**src/rtl/img_stream_src.sv**
```systemverilog
`timescale 1ns/1ps
`default_nettype none
// ============================================================================
// Module      : img_stream_src
// Description : Reads one IMG_W x IMG_H frame from a 1-cycle-latency RAM and
//               emits it on a valid/ready stream tagged with row/frame eot.
// Revision    : 1.0  initial release
// ============================================================================
module img_stream_src #(
  parameter int W_DATA = 8,
  parameter int IMG_W  = 320,
  parameter int IMG_H  = 240,
  parameter int W_ADDR = $clog2(IMG_W*IMG_H)
) (
  input  logic              clk,
  input  logic              rst,
  input  logic              start,
  output logic              busy,
  output logic              done,
  output logic              mem_rd,
  output logic [W_ADDR-1:0] mem_addr,
  input  logic [W_DATA-1:0] mem_data,
  output logic              dout_valid,
  input  logic              dout_ready,
  output logic [W_DATA-1:0] dout_data,
  output logic [1:0]        dout_eot
);

  localparam int c_W_X = (IMG_W > 1) ? $clog2(IMG_W) : 1;
  localparam int c_W_Y = (IMG_H > 1) ? $clog2(IMG_H) : 1;
  localparam logic [c_W_X-1:0]  c_X_LAST   = c_W_X'(IMG_W-1);
  localparam logic [c_W_Y-1:0]  c_Y_LAST   = c_W_Y'(IMG_H-1);
  localparam logic [W_ADDR-1:0] c_ADDR_ONE = W_ADDR'(1);

  localparam logic [1:0] c_S_IDLE  = 2'd0;
  localparam logic [1:0] c_S_RUN   = 2'd1;
  localparam logic [1:0] c_S_DRAIN = 2'd2;
  localparam logic [1:0] c_S_DONE  = 2'd3;

  logic [1:0]        r_state;
  logic [1:0]        w_state_nxt;

  logic [c_W_X-1:0]  r_x;
  logic [c_W_Y-1:0]  r_y;
  logic [W_ADDR-1:0] r_addr;
  logic              r_inflight;
  logic [1:0]        r_inflight_eot;

  logic [W_DATA-1:0] r_buf_data [0:1];
  logic [1:0]        r_buf_eot  [0:1];
  logic              r_wptr;
  logic              r_rptr;
  logic [1:0]        r_occ;

  logic              w_pop;
  logic              w_push;
  logic              w_room;
  logic              w_x_last;
  logic              w_y_last;
  logic [1:0]        w_eot_issue;

  assign dout_valid  = (r_occ != 2'd0);
  assign dout_data   = r_buf_data[r_rptr];
  assign dout_eot    = r_buf_eot[r_rptr];
  assign mem_addr    = r_addr;

  assign w_pop       = dout_valid & dout_ready;
  assign w_push      = r_inflight;
  assign w_x_last    = (r_x == c_X_LAST);
  assign w_y_last    = (r_y == c_Y_LAST);
  assign w_eot_issue = {w_x_last & w_y_last, w_x_last};

  // occ + inflight - pop < 2, rearranged to stay non-negative
  assign w_room = (({1'b0, r_occ} + {2'b00, r_inflight}) < (3'd2 + {2'b00, w_pop}));

  always_ff @(posedge clk) begin
    if (rst) begin
      r_state <= c_S_IDLE;
    end else begin
      r_state <= w_state_nxt;
    end
  end

  always_comb begin
    w_state_nxt = r_state;
    case (r_state)
      c_S_IDLE:  if (start) w_state_nxt = c_S_RUN;
      c_S_RUN:   if (mem_rd && w_x_last && w_y_last) w_state_nxt = c_S_DRAIN;
      // the final pixel is the only entry left once it is being popped
      c_S_DRAIN: if (w_pop && (r_occ == 2'd1) && !r_inflight && dout_eot[1])
                   w_state_nxt = c_S_DONE;
      c_S_DONE:  w_state_nxt = c_S_IDLE;
      default:   w_state_nxt = c_S_IDLE;
    endcase
  end

  always_comb begin
    mem_rd = 1'b0;
    busy   = 1'b0;
    done   = 1'b0;
    case (r_state)
      c_S_IDLE:  busy = 1'b0;
      c_S_RUN:   begin busy = 1'b1; mem_rd = w_room; end
      c_S_DRAIN: busy = 1'b1;
      c_S_DONE:  begin busy = 1'b1; done = 1'b1; end
      default:   busy = 1'b0;
    endcase
  end

  always_ff @(posedge clk) begin
    if (rst) begin
      r_x            <= '0;
      r_y            <= '0;
      r_addr         <= '0;
      r_inflight     <= 1'b0;
      r_inflight_eot <= 2'b00;
    end else begin
      r_inflight     <= mem_rd;
      r_inflight_eot <= w_eot_issue;
      if (r_state == c_S_IDLE && start) begin
        r_x    <= '0;
        r_y    <= '0;
        r_addr <= '0;
      end else if (mem_rd) begin
        r_addr <= r_addr + c_ADDR_ONE;
        if (w_x_last) begin
          r_x <= '0;
          r_y <= r_y + c_W_Y'(1);
        end else begin
          r_x <= r_x + c_W_X'(1);
        end
      end
    end
  end

  always_ff @(posedge clk) begin
    if (rst) begin
      r_buf_data[0] <= '0;
      r_buf_data[1] <= '0;
      r_buf_eot[0]  <= 2'b00;
      r_buf_eot[1]  <= 2'b00;
      r_wptr        <= 1'b0;
      r_rptr        <= 1'b0;
      r_occ         <= 2'd0;
    end else begin
      if (w_push) begin
        r_buf_data[r_wptr] <= mem_data;
        r_buf_eot[r_wptr]  <= r_inflight_eot;
        r_wptr             <= ~r_wptr;
      end
      if (w_pop) begin
        r_rptr <= ~r_rptr;
      end
      case ({w_push, w_pop})
        2'b10:   r_occ <= r_occ + 2'd1;
        2'b01:   r_occ <= r_occ - 2'd1;
        default: r_occ <= r_occ;
      endcase
    end
  end

endmodule
`default_nettype wire

```
**config.mk**
```make
export PLATFORM = asap7
export DESIGN_NAME = img_stream_src
export DESIGN_NICKNAME = d
export VERILOG_FILES = /design/src/rtl/img_stream_src.sv
export SDC_FILE = /design/constraint.sdc
export NUM_CORES = 1
export LEC_CHECK = 0
export ABC_AREA = 1
export BUFFER_PORTS_ARGS = -buffer_cell BUFx2_ASAP7_75t_R
export CAP_MARGIN = 20
export CORE_MARGIN = 1
export CORE_UTILIZATION = 46
export CORNER = TC
export CTS_CLUSTER_SIZE = 14
export DETAILED_ROUTE_END_ITERATION = 10
export HOLD_SLACK_MARGIN = 10.0
export PLACE_DENSITY = 0.74
export SYNTH_ARGS = -nofsm -noshare
export SYNTH_HDL_FRONTEND = slang
export SYNTH_SLANG_ARGS = --single-unit
export TNS_END_PERCENT = 30
```
**constraint.sdc**
```tcl
# times in ps, capacitances in fF
create_clock -name clk -period 630 [get_ports clk]
set_input_delay 31.5 -clock clk [delete_from_list [all_inputs] [get_ports clk]]
set_output_delay 31.5 -clock clk [all_outputs]
set_load 10 [all_outputs]
```
==> out/results.tsv, run 1 <==
metric	value	unit
Clock Path Buffers	2	
maximum number of pins on one net before global-route repair	22	
Cells after Synth	399	
Final Critical Period	388.7	ps
Required @ worst endpoint	599	ps
core box area	105.8	µm²
Slew Limit Fails	0	
Num Clock Sinks	64	
Post-CTS Setup Bufs	0	
kind of end point of the critical path	output port	
vias in the first global route	3262	
DIE AREA	152.5	µm²
Die W	12.35	µm
maximum vdd drop	1674	µV
YS warnings	1	
Seq/Total Area, Yosys	37.88	%
drt pass-1 iters	3	
TritonCTS clock tree	done	
crit path kind	flop to output port	
Worst Hold Class	input port to flop	
port buffer count	42	
final WL	793	µm
gr usage total	6.863	%
Yosys reg bits	64	
Cell variety after synth	31	
period utilization	61.69	%
post-route ant nets	0	
CP Max Fanout	17	
post-cts resize count	0	
global route hottest layer	M2	
M2 GRT Util	15.35	%
arrival time worst endpoint	357	ps
M3 Usage GRT	13.23	%
worst clock skew	5.942	ps
share of layout cells above drive strength 1	25.86	%
area fraction of the dominant cell type after synthesis	37.88	%
vias	3339	
post-layout net count	471	
fin cells	540	
routing usage on M4	2.593	%
DR iter-0 viols	48	
max-cap viol count	0	
Worst Max-Slew Pin Slew	193.3	ps
GRT overflow	0	
achievable frequency	2573	MHz
final hold violation count	0	
I/O Pins	43	
Reg clk slew, reported paths	35	ps
RSZ-0062 raised after global routing	no	
# rows	38	
vias per inst	6.183	
Area Growth Syn to Fin	15.27	%
Mean Syn Cell Area	0.1235	µm²
worst-skew pair later-pin latency	65	ps
H-Tree Level Count	3	
Final setup viols	0	
Placed Cells	502	
DRC viols	0	
mapped cell area	49.27	µm²
largest cells by area after synthesis	DFFHQNx1, NOR2x1, NAND2x1, INVx1, AOI21x1	
Synth area leader	DFFHQNx1	
Setup crit start kind	flop	
dpl hpwl	586.9	µm
Placer Congestion	0.5413	
P_leak	0.04832	µW
Fillers	566	
status	complete, no violations	
Mapped Nets	411	
Die Y-Extent	12.35	µm
Slew HR	39.59	%
Post-CTS Hold Buffers	21	
Clock Tree Root	BUFx2	
CTS buffer count	9	
pwr dens	4598	nW/µm²
first-pass GRT wire length	1.375	mm
DR WL/cell	1.469	µm
n_diodes	0	
Setup TNS Final	0	ps
Initial Utilization	46.56	%
-- per-stage QoR --
stage                     power (µW)  hold slack (ps)  cell area [µm²]  setup slack [ps]  util (%)
after floorplan                162.2            41.91            49.27             357.9         -
after detailed placement       165.3            58.26            53.19             285.9     50.26
after CTS                      262.5            10.30            56.72             239.7     53.60
after global routing           268.1            12.19            56.79             222.7     53.66
final                          261.1            18.68            56.79             241.3     53.66
after global placement         165.0            58.36            53.19             290.4     50.26
-- per-layer routing --
layer / wire length [µm] / up-vias / part of all wire (%)
M7: 0 / - / 0
M6: 0 / 0 / 0
M5: 28 / 0 / 3.5
M4: 60 / 32 / 7.6
M3: 368 / 135 / 46
M2: 335 / 1751 / 42
M1: - / 1421 / -
-- worst paths after layout --
path / startpoint / end / slack, ps / cells after the start
setup / recovery: r_inflight / mem_rd / 241 / 5
hold / removal: mem_data[5] / r_buf_data[1][5] / 19 / 4
setup reg to reg: r_state[1] / r_x[6] / 280 / 5
hold reg to reg: r_x[5] / r_x[5] / 57 / 1
-- critical path, cell delays in order (launching register included) --
cell and delay [ps]:
DFFHQNx1 88, AOI21x1 33, NOR2x2 29, NAND2x2 51, INVx5 37, BUFx2 48
-- cell usage in the layout, fill, tap and decap left out, drive strengths merged, types with 11 or more instances in the layout --
cell type and n:
AO32 20, AO21 30, OAI21 13, NAND3 11, DFFHQN 64, AND2 11
INV 71, NOR2 57, AOI21 23, NAND2 39, BUF 76, AND3 13
-- power breakdown --
group          internal, µW  leakage [µW]  switching, µW
clock                  51.8       0.00259           47.4
combinational          11.0        0.0317           22.8
sequential              124        0.0140           4.50
total                   186        0.0483           74.7
-- kinds of logic (layout without fill, tap and decap cells) --
logic type      count (synthesis)  count (layout)  synth area share, %
compound gates                 96              96                20.98
xor+xnor                        8               8                2.604
buf+inv                        82             147                8.908
flops                          64              64                37.88
simple gates                  149             149                29.62
-- cells in the mapped netlist --
cell / n
AND2x2: 11
AND3x1: 12
AND3x2: 1
AND4x1: 2
AO21x1: 30
AO32x1: 20
AOI211x1: 2
AOI21x1: 23
BUFx2: 11
BUFx4f: 1
BUFx6f: 3
DFFHQNx1: 64
INVx1: 64
INVx2: 1
INVx3: 1
INVx5: 1
NAND2x1: 37
NAND2x2: 2
NAND3x1: 11
NOR2x1: 54
NOR2x2: 3
NOR3x1: 5
OA211x2: 1
OA21x2: 7
OAI21x1: 13
OR2x2: 4
OR3x1: 4
OR4x1: 2
OR5x1: 1
XNOR2x2: 2
XOR2x2: 6
-- area by class of cell --
cell class | count | area [µm²] | area share, %
clock buffer | 12 | 1.648 | 2.901
timing repair buffer | 64 | 4.666 | 8.216
tap | 76 | 2.216 | 3.902
inverter | 67 | 3.033 | 5.340
clock inverter | 4 | 0.3499 | 0.6162
sequential | 64 | 18.66 | 32.86
multi-input combinational | 253 | 26.21 | 46.16
-- registers in the layout, summed over array words and instances (netlist names), named ones only --
name / cells
r_rptr: 1
r_buf_data: 16
mem_addr: 17
r_buf_eot: 4
r_y: 8
r_wptr: 1
r_x: 9
r_state: 2
r_inflight_eot: 2
r_occ: 2
r_inflight: 1
Note: power is estimated with default switching activity, not from simulation.
==> run 2, diff against run 1 <==
Settings changed: ABC_AREA 1 to 0.
Clock period 630 ps to 370 ps, I/O delays scaled along.
==> run 2 against run 1 <==
Effect of this change:
- clock skew grew 0.57 ps
- sequential cell count stayed put
- clock-buffer cell count is the same
- first-iteration DRC count is 52% higher
- synthesized cell count down 18%
- routed wire length decreased by 7.8%
- sequential share of layout area grew 3.4 points
- highest routed layer unchanged
==> out/results.tsv, run 2 <==
metric	value	unit	change
status	complete, no violations		
pwr dens	8296	nW/µm²	+80%
largest cells by area after synthesis	DFFHQNx1, AND3x1, INVx1, OAI21x1, NAND2x1		
port buffer count	42		unchanged
P_leak	0.04851	µW	+0.40%
Cell variety after synth	28		-9.7%
drt pass-1 iters	4		+1
Initial Utilization	46.87	%	+0.31 points
crit path kind	flop to output port		
Mean Syn Cell Area	0.1283	µm²	+3.9%
I/O Pins	43		unchanged
TritonCTS clock tree	done		
Setup crit start kind	flop		
RSZ-0062 raised after global routing	no		
Slew Limit Fails	0		unchanged
Reg clk slew, reported paths	36	ps	about the same
Die Y-Extent	11.57	µm	-6.3%
Worst Hold Class	input port to flop		
vias	3054		-8.5%
final WL	731	µm	-7.8%
Post-CTS Setup Bufs	0		unchanged
hold wc startpoint	start		
GRT overflow	0		unchanged
Setup TNS Final	0	ps	unchanged
Placed Cells	430		-14%
Yosys reg bits	64		unchanged
Final Critical Period	350.6	ps	
Clock Tree Root	BUFx2		
critical path launch point	r_occ[0]		
post-layout net count	423		-10%
DRC viols	0		unchanged
Num Clock Sinks	64		unchanged
share of layout cells above drive strength 1	38.46	%	+13 points
maximum vdd drop	3136	µV	+87%
first-pass GRT wire length	1.250	mm	-9.1%
CP Max Fanout	18		+1
M3 Routed Length	368	µm	unchanged
Cells after Synth	328		-18%
CTS buffer count	9		unchanged
dominant synthesized flop cell	DFFHQNx1		
DR WL/cell	1.504	µm	+2.4%
H-Tree Level Count	3		unchanged
M2 Wirelength	290	µm	-13%
DR iter-0 viols	73		+52%
final hold violation count	0		unchanged
Seq/Total Area, Yosys	44.34	%	+6.5 points
mapped cell area	42.09	µm²	-15%
commonest non-fill, non-tap cell in the layout	BUFx2		
vias in the first global route	3042		-6.7%
worst clock skew	6.513	ps	+0.5710 ps
area fraction of the dominant cell type after synthesis	44.34	%	+6.5 points
Final setup viols	0		unchanged
commonest cells after routing, fill and taps aside	BUFx2, DFFHQNx1, INVx1		
Synth top cells by count	DFFHQNx1, INVx1, AND3x1		
gr usage total	6.933	%	+0.070 points
kind of end point of the critical path	output port		
Die W	11.57	µm	-6.3%
DIE AREA	133.7	µm²	-12%
vias per inst	6.284		+1.6%
Util after Layout	57.26	%	+3.6 points
achievable frequency	2852	MHz	
fin cells	486		-10%
YS warnings	1		unchanged
max-cap viol count	0		unchanged
max reg flops	17		unchanged
R2R Path Start	r_x[4]		
Worst Max-Slew Pin Slew	116.0	ps	-77.30 ps
most common cell in the netlist	DFFHQNx1		
Area Growth Syn to Fin	22.17	%	
period utilization	94.77	%	
# rows	35		-7.9%
Clock Path Buffers	2		unchanged
worst-skew pair later-pin latency	65	ps	about the same
setup slack at placement	43.92	ps	-242.0 ps
M4 wire length	46	µm	-23%
Synth area leader	DFFHQNx1		
core box area	89.81	µm²	-15%
dpl hpwl	499.8	µm	-15%
Slew HR	63.74	%	+24 points
Mapped Nets	340		-17%
Required @ worst endpoint	352	ps	-247 ps
n_diodes	0		unchanged
post-route ant nets	0		unchanged
maximum number of pins on one net before global-route repair	20		-9.1%
arrival time worst endpoint	332	ps	-25 ps
Final WS setup	19.35	ps	-222.0 ps
ys async rst share	0	%	unchanged
Placer Congestion	0.5276		-2.5%
-- run 2: layout make-up --
class | count | area [µm²]
fill | 491 | 38.39
multi-input combinational | 197 | 20.06
clock buffer | 12 | 1.648
sequential | 64 | 18.66
tap | 70 | 2.041
timing repair buffer | 86 | 6.328
clock inverter | 4 | 0.3499
inverter | 53 | 2.333
-- run 2: power by group --
| group | total, µW | leakage [µW] | internal [µW] | switching (µW) |
|---|---|---|---|---|
| sequential | 211 | 0.0141 | 207 | 3.33 |
| clock | 170 | 0.00259 | 88.2 | 81.7 |
| combinational | 46.1 | 0.0319 | 18.6 | 27.5 |
| total | 427 | 0.0485 | 314 | 112 |
-- run 2: what timing repair did --
action                                 CTS  global route
hold buffers                            40             0
endpoints found under the hold margin   25             0
gates resized for setup                  0             0
-- run 2: cell families after synthesis --
family	count (synthesis)	synth area share, %
XOR/XNOR	10	3.810
buffers and inverters	67	8.001
AND/OR/NAND/NOR	122	26.81
AO/OA/AOI/OAI	65	17.04
flip-flops	64	44.34
-- run 2: per-layer routing --
metal	GRT usage, %	vias to the layer above	share of wire (%)
M7	0	-	0
M6	0	0	0
M5	2.309	0	3.4
M4	2.200	37	6.3
M3	14.56	110	50
M2	14.66	1629	40
M1	-	1278	-
-- run 2: stage by stage --
| stage | total power [µW] | instance area (µm²) | hold slack, ps |
|---|---|---|---|
| detailed placement | 259.5 | 46.51 | 44.18 |
| floorplan | 251.1 | 42.09 | 25.59 |
| global route | 436.6 | 51.42 | 12.74 |
| global placement | 259.1 | 46.51 | 43.70 |
| finish | 426.6 | 51.42 | 12.86 |
| CTS | 427.6 | 51.42 | 13.39 |
-- run 2: final timing paths --
check,cells past startpoint,endpoint,slack [ps]
min,4,r_x[5],13
min reg2reg,2,r_buf_eot[1][0],57
max,5,mem_rd,19
max reg2reg,5,r_y[6],40
-- run 2: critical path, stage by stage, from the launching register on --
cell and delay, ps:
DFFHQNx1 75, OA21x2 33, AOI21x1 55, OR2x2 46
INVx1 16, BUFx2 39
==> run 3, diff against run 2 <==
Settings changed: CELL_PAD_IN_SITES_DETAIL_PLACEMENT set to 1, CELL_PAD_IN_SITES_GLOBAL_PLACEMENT set to 2, CORE_UTILIZATION 46 to 38, PLACE_DENSITY 0.74 to 0.89, SETUP_SLACK_MARGIN set to 40.0.
==> run 3 against run 2 <==
Effect of this change:
- via count rose by 1.3%
- register-to-register slack better by 7 ps
- total power is 2.6% lower
- cell area grew 0.48%
- clock-buffer cell count up 3
- combinational power rose by 2%
- first-iteration DRC count is 40% lower
- die area up 17%
- sequential share of layout area shrank 0.17 points
==> out/results.tsv, run 3 (same netlist as run 2, synthesis figures left out) <==
metric	value	unit	change
status	complete, no violations		
FF/Latch Area	18.66	µm²	unchanged
M4 wire length	55	µm	+20%
area of the multi-input gates	20.08	µm²	about the same
share of layout cells above drive strength 1	38.85	%	+0.39 points
# rows	38		+8.6%
Clk network pwr share	38.0	%	-1.8 points
Die Y-Extent	12.52	µm	+8.3%
pwr dens	8043	nW/µm²	-3.0%
CTS buffer count	9		unchanged
Placer Congestion	0.5198		-1.5%
Initial Utilization	39.16	%	-7.7 points
TritonCTS clock tree	done		
vias per inst	6.278		about the same
Die W	12.52	µm	+8.3%
P_leak	0.04897	µW	+0.94%
Slew HR	59.23	%	-4.5 points
Worst Max-Slew Pin Slew	130.5	ps	+14.45 ps
Required @ worst endpoint	421	ps	+69 ps
DIE AREA	156.9	µm²	+17%
worst-skew pair later-pin latency	62	ps	-3 ps
core box area	107.5	µm²	+20%
Slew Limit Fails	0		unchanged
max reg flops	17		unchanged
maximum vdd drop	2937	µV	-6.4%
first-pass GRT wire length	1.370	mm	+9.6%
RSZ-0062 raised after global routing	yes		
crit-path cells	OR5x1, OR5x1, OR5x1, XOR2x2, AND2x4		
Critical Path Max Stage Delay	67	ps	-9 ps
Final WS setup	46.42	ps	+27.07 ps
gr usage total	6.756	%	-0.18 points
Fillers	741		+51%
DR WL/cell	1.696	µm	+13%
crit path kind	flop to flop		
sw power	103.5	µW	-8.0%
achievable frequency	3090	MHz	+8.4%
arrival time worst endpoint	374	ps	+42 ps
Final Critical Period	323.6	ps	-27.07 ps
vias	3095		+1.3%
Area Growth Syn to Fin	22.76	%	
commonest non-fill, non-tap cell in the layout	BUFx2		
Setup TNS Final	0	ps	unchanged
slack of the worst reg-to-reg path	46	ps	+7 ps
WP buf/inv	0		-2
setup slack at placement	40.77	ps	-3.152 ps
M2 Wirelength	354	µm	+22%
Final setup viols	0		unchanged
Setup crit start kind	flop		
drt pass-1 iters	3		-1
period utilization	87.45	%	-7.3 points
Pint	312.1	µW	-0.63%
worst clock skew	6.132	ps	-0.3806 ps
post-layout net count	425		+0.47%
vias in the first global route	3091		+1.6%
max-cap viol count	0		unchanged
switching share of power	24.90	%	-1.5 points
kind of end point of the critical path	flop		
Worst Hold Class	input port to flop		
n_diodes	0		unchanged
Clock Tree Root	BUFx2		
Reg clk slew, reported paths	33	ps	-3 ps
Seq pwr share	50.7	%	+1.3 points
Num Clock Sinks	64		unchanged
Clock Path Buffers	2		unchanged
I/O Pins	43		unchanged
DRC viols	0		unchanged
port buffer count	42		unchanged
Crit-path slowest cell	DFFHQNx1		
GRT overflow	0		unchanged
final WL	836	µm	+14%
maximum number of pins on one net before global-route repair	28		+40%
H-Tree Level Count	3		unchanged
post-route ant nets	0		unchanged
critical path's top delay family	simple AND/OR/NAND/NOR gates		
Comb pwr share	11.3	%	+0.5 points
CP Max Fanout	5		-13
commonest cells after routing, fill and taps aside	BUFx2, DFFHQNx1, INVx1		
CP dominant cell by count	OR5x1		
final hold violation count	0		unchanged
M3 Routed Length	398	µm	+8.2%
DR iter-0 viols	44		-40%
dpl hpwl	570.3	µm	+14%
run 3: cell count changes in the layout (fill, tap and decap cells not counted), moves of 2 or more:
cell | previous run | this run
INVx3 | 2 | 0
BUFx10 | 0 | 2
BUFx3 | 4 | 6
INVx5 | 2 | 0
run 3: what timing repair did:
action | CTS | global route
pin swaps | 1 | 3
endpoints found under the setup margin | 3 | 8
gates resized for setup | 0 | 1
hold endpoints to repair | 28 | 3
setup buffers | 1 | 4
hold buffers | 37 | 2
run 3: worst paths after layout:
kind,from,to,cells after the start
worst max-delay path,r_x[1],r_y[6],5
worst min-delay path,start,mem_addr[5],4
worst max register to register,r_x[1],r_y[6],5
worst min register to register,r_inflight_eot[1],r_buf_eot[0][1],2
run 3: power groups by stage:
stage / combinational, µW / clock [µW] / sequential, µW
global placement: 39.6 / 0 / 220
floorplan: 32.0 / 0 / 219
global route: 49.2 / 167 / 211
finish: 47.0 / 158 / 211
CTS: 46.2 / 160 / 211
detailed placement: 39.9 / 0 / 220
run 3: final cells by class:
class                   instances  share of cell area, %
clock buffers                  15                  3.499
inverters                      53                  4.515
multi-input cells             197                  38.85
repair buffers                 88                  12.73
flip-flops and latches         64                  36.12
well taps                      76                  4.289
run 3: stage by stage:
stage               utilization [%]  instances  instance area [µm²]  total power [µW]  hold slack (ps)
floorplan                         -        328                42.09             251.1            25.59
global placement              43.33        434                46.57             259.3            44.16
detailed placement            43.33        434                46.57             259.7            44.31
CTS                           47.60        487                51.16             416.6            11.67
global route                  48.07        493                51.67             426.6            12.98
finish                        48.07        493                51.67             415.6            15.96
run 3: worst register-to-register path: stages (launching register included):
cell      delay [ps]
DFFHQNx1          67
OR5x1             61
OR5x1             61
OR5x1             65
XOR2x2            42
AND2x4            18
run 3: layer usage:
layer  GRT usage [%]  up-vias  share of wire, %
M1                 -     1281                 -
M2             15.12     1676                42
M3             13.44      109                48
M4             2.161       29               6.6
M5             2.342        0               3.5
M6                 0        0                 0
M7                 0        -                 0
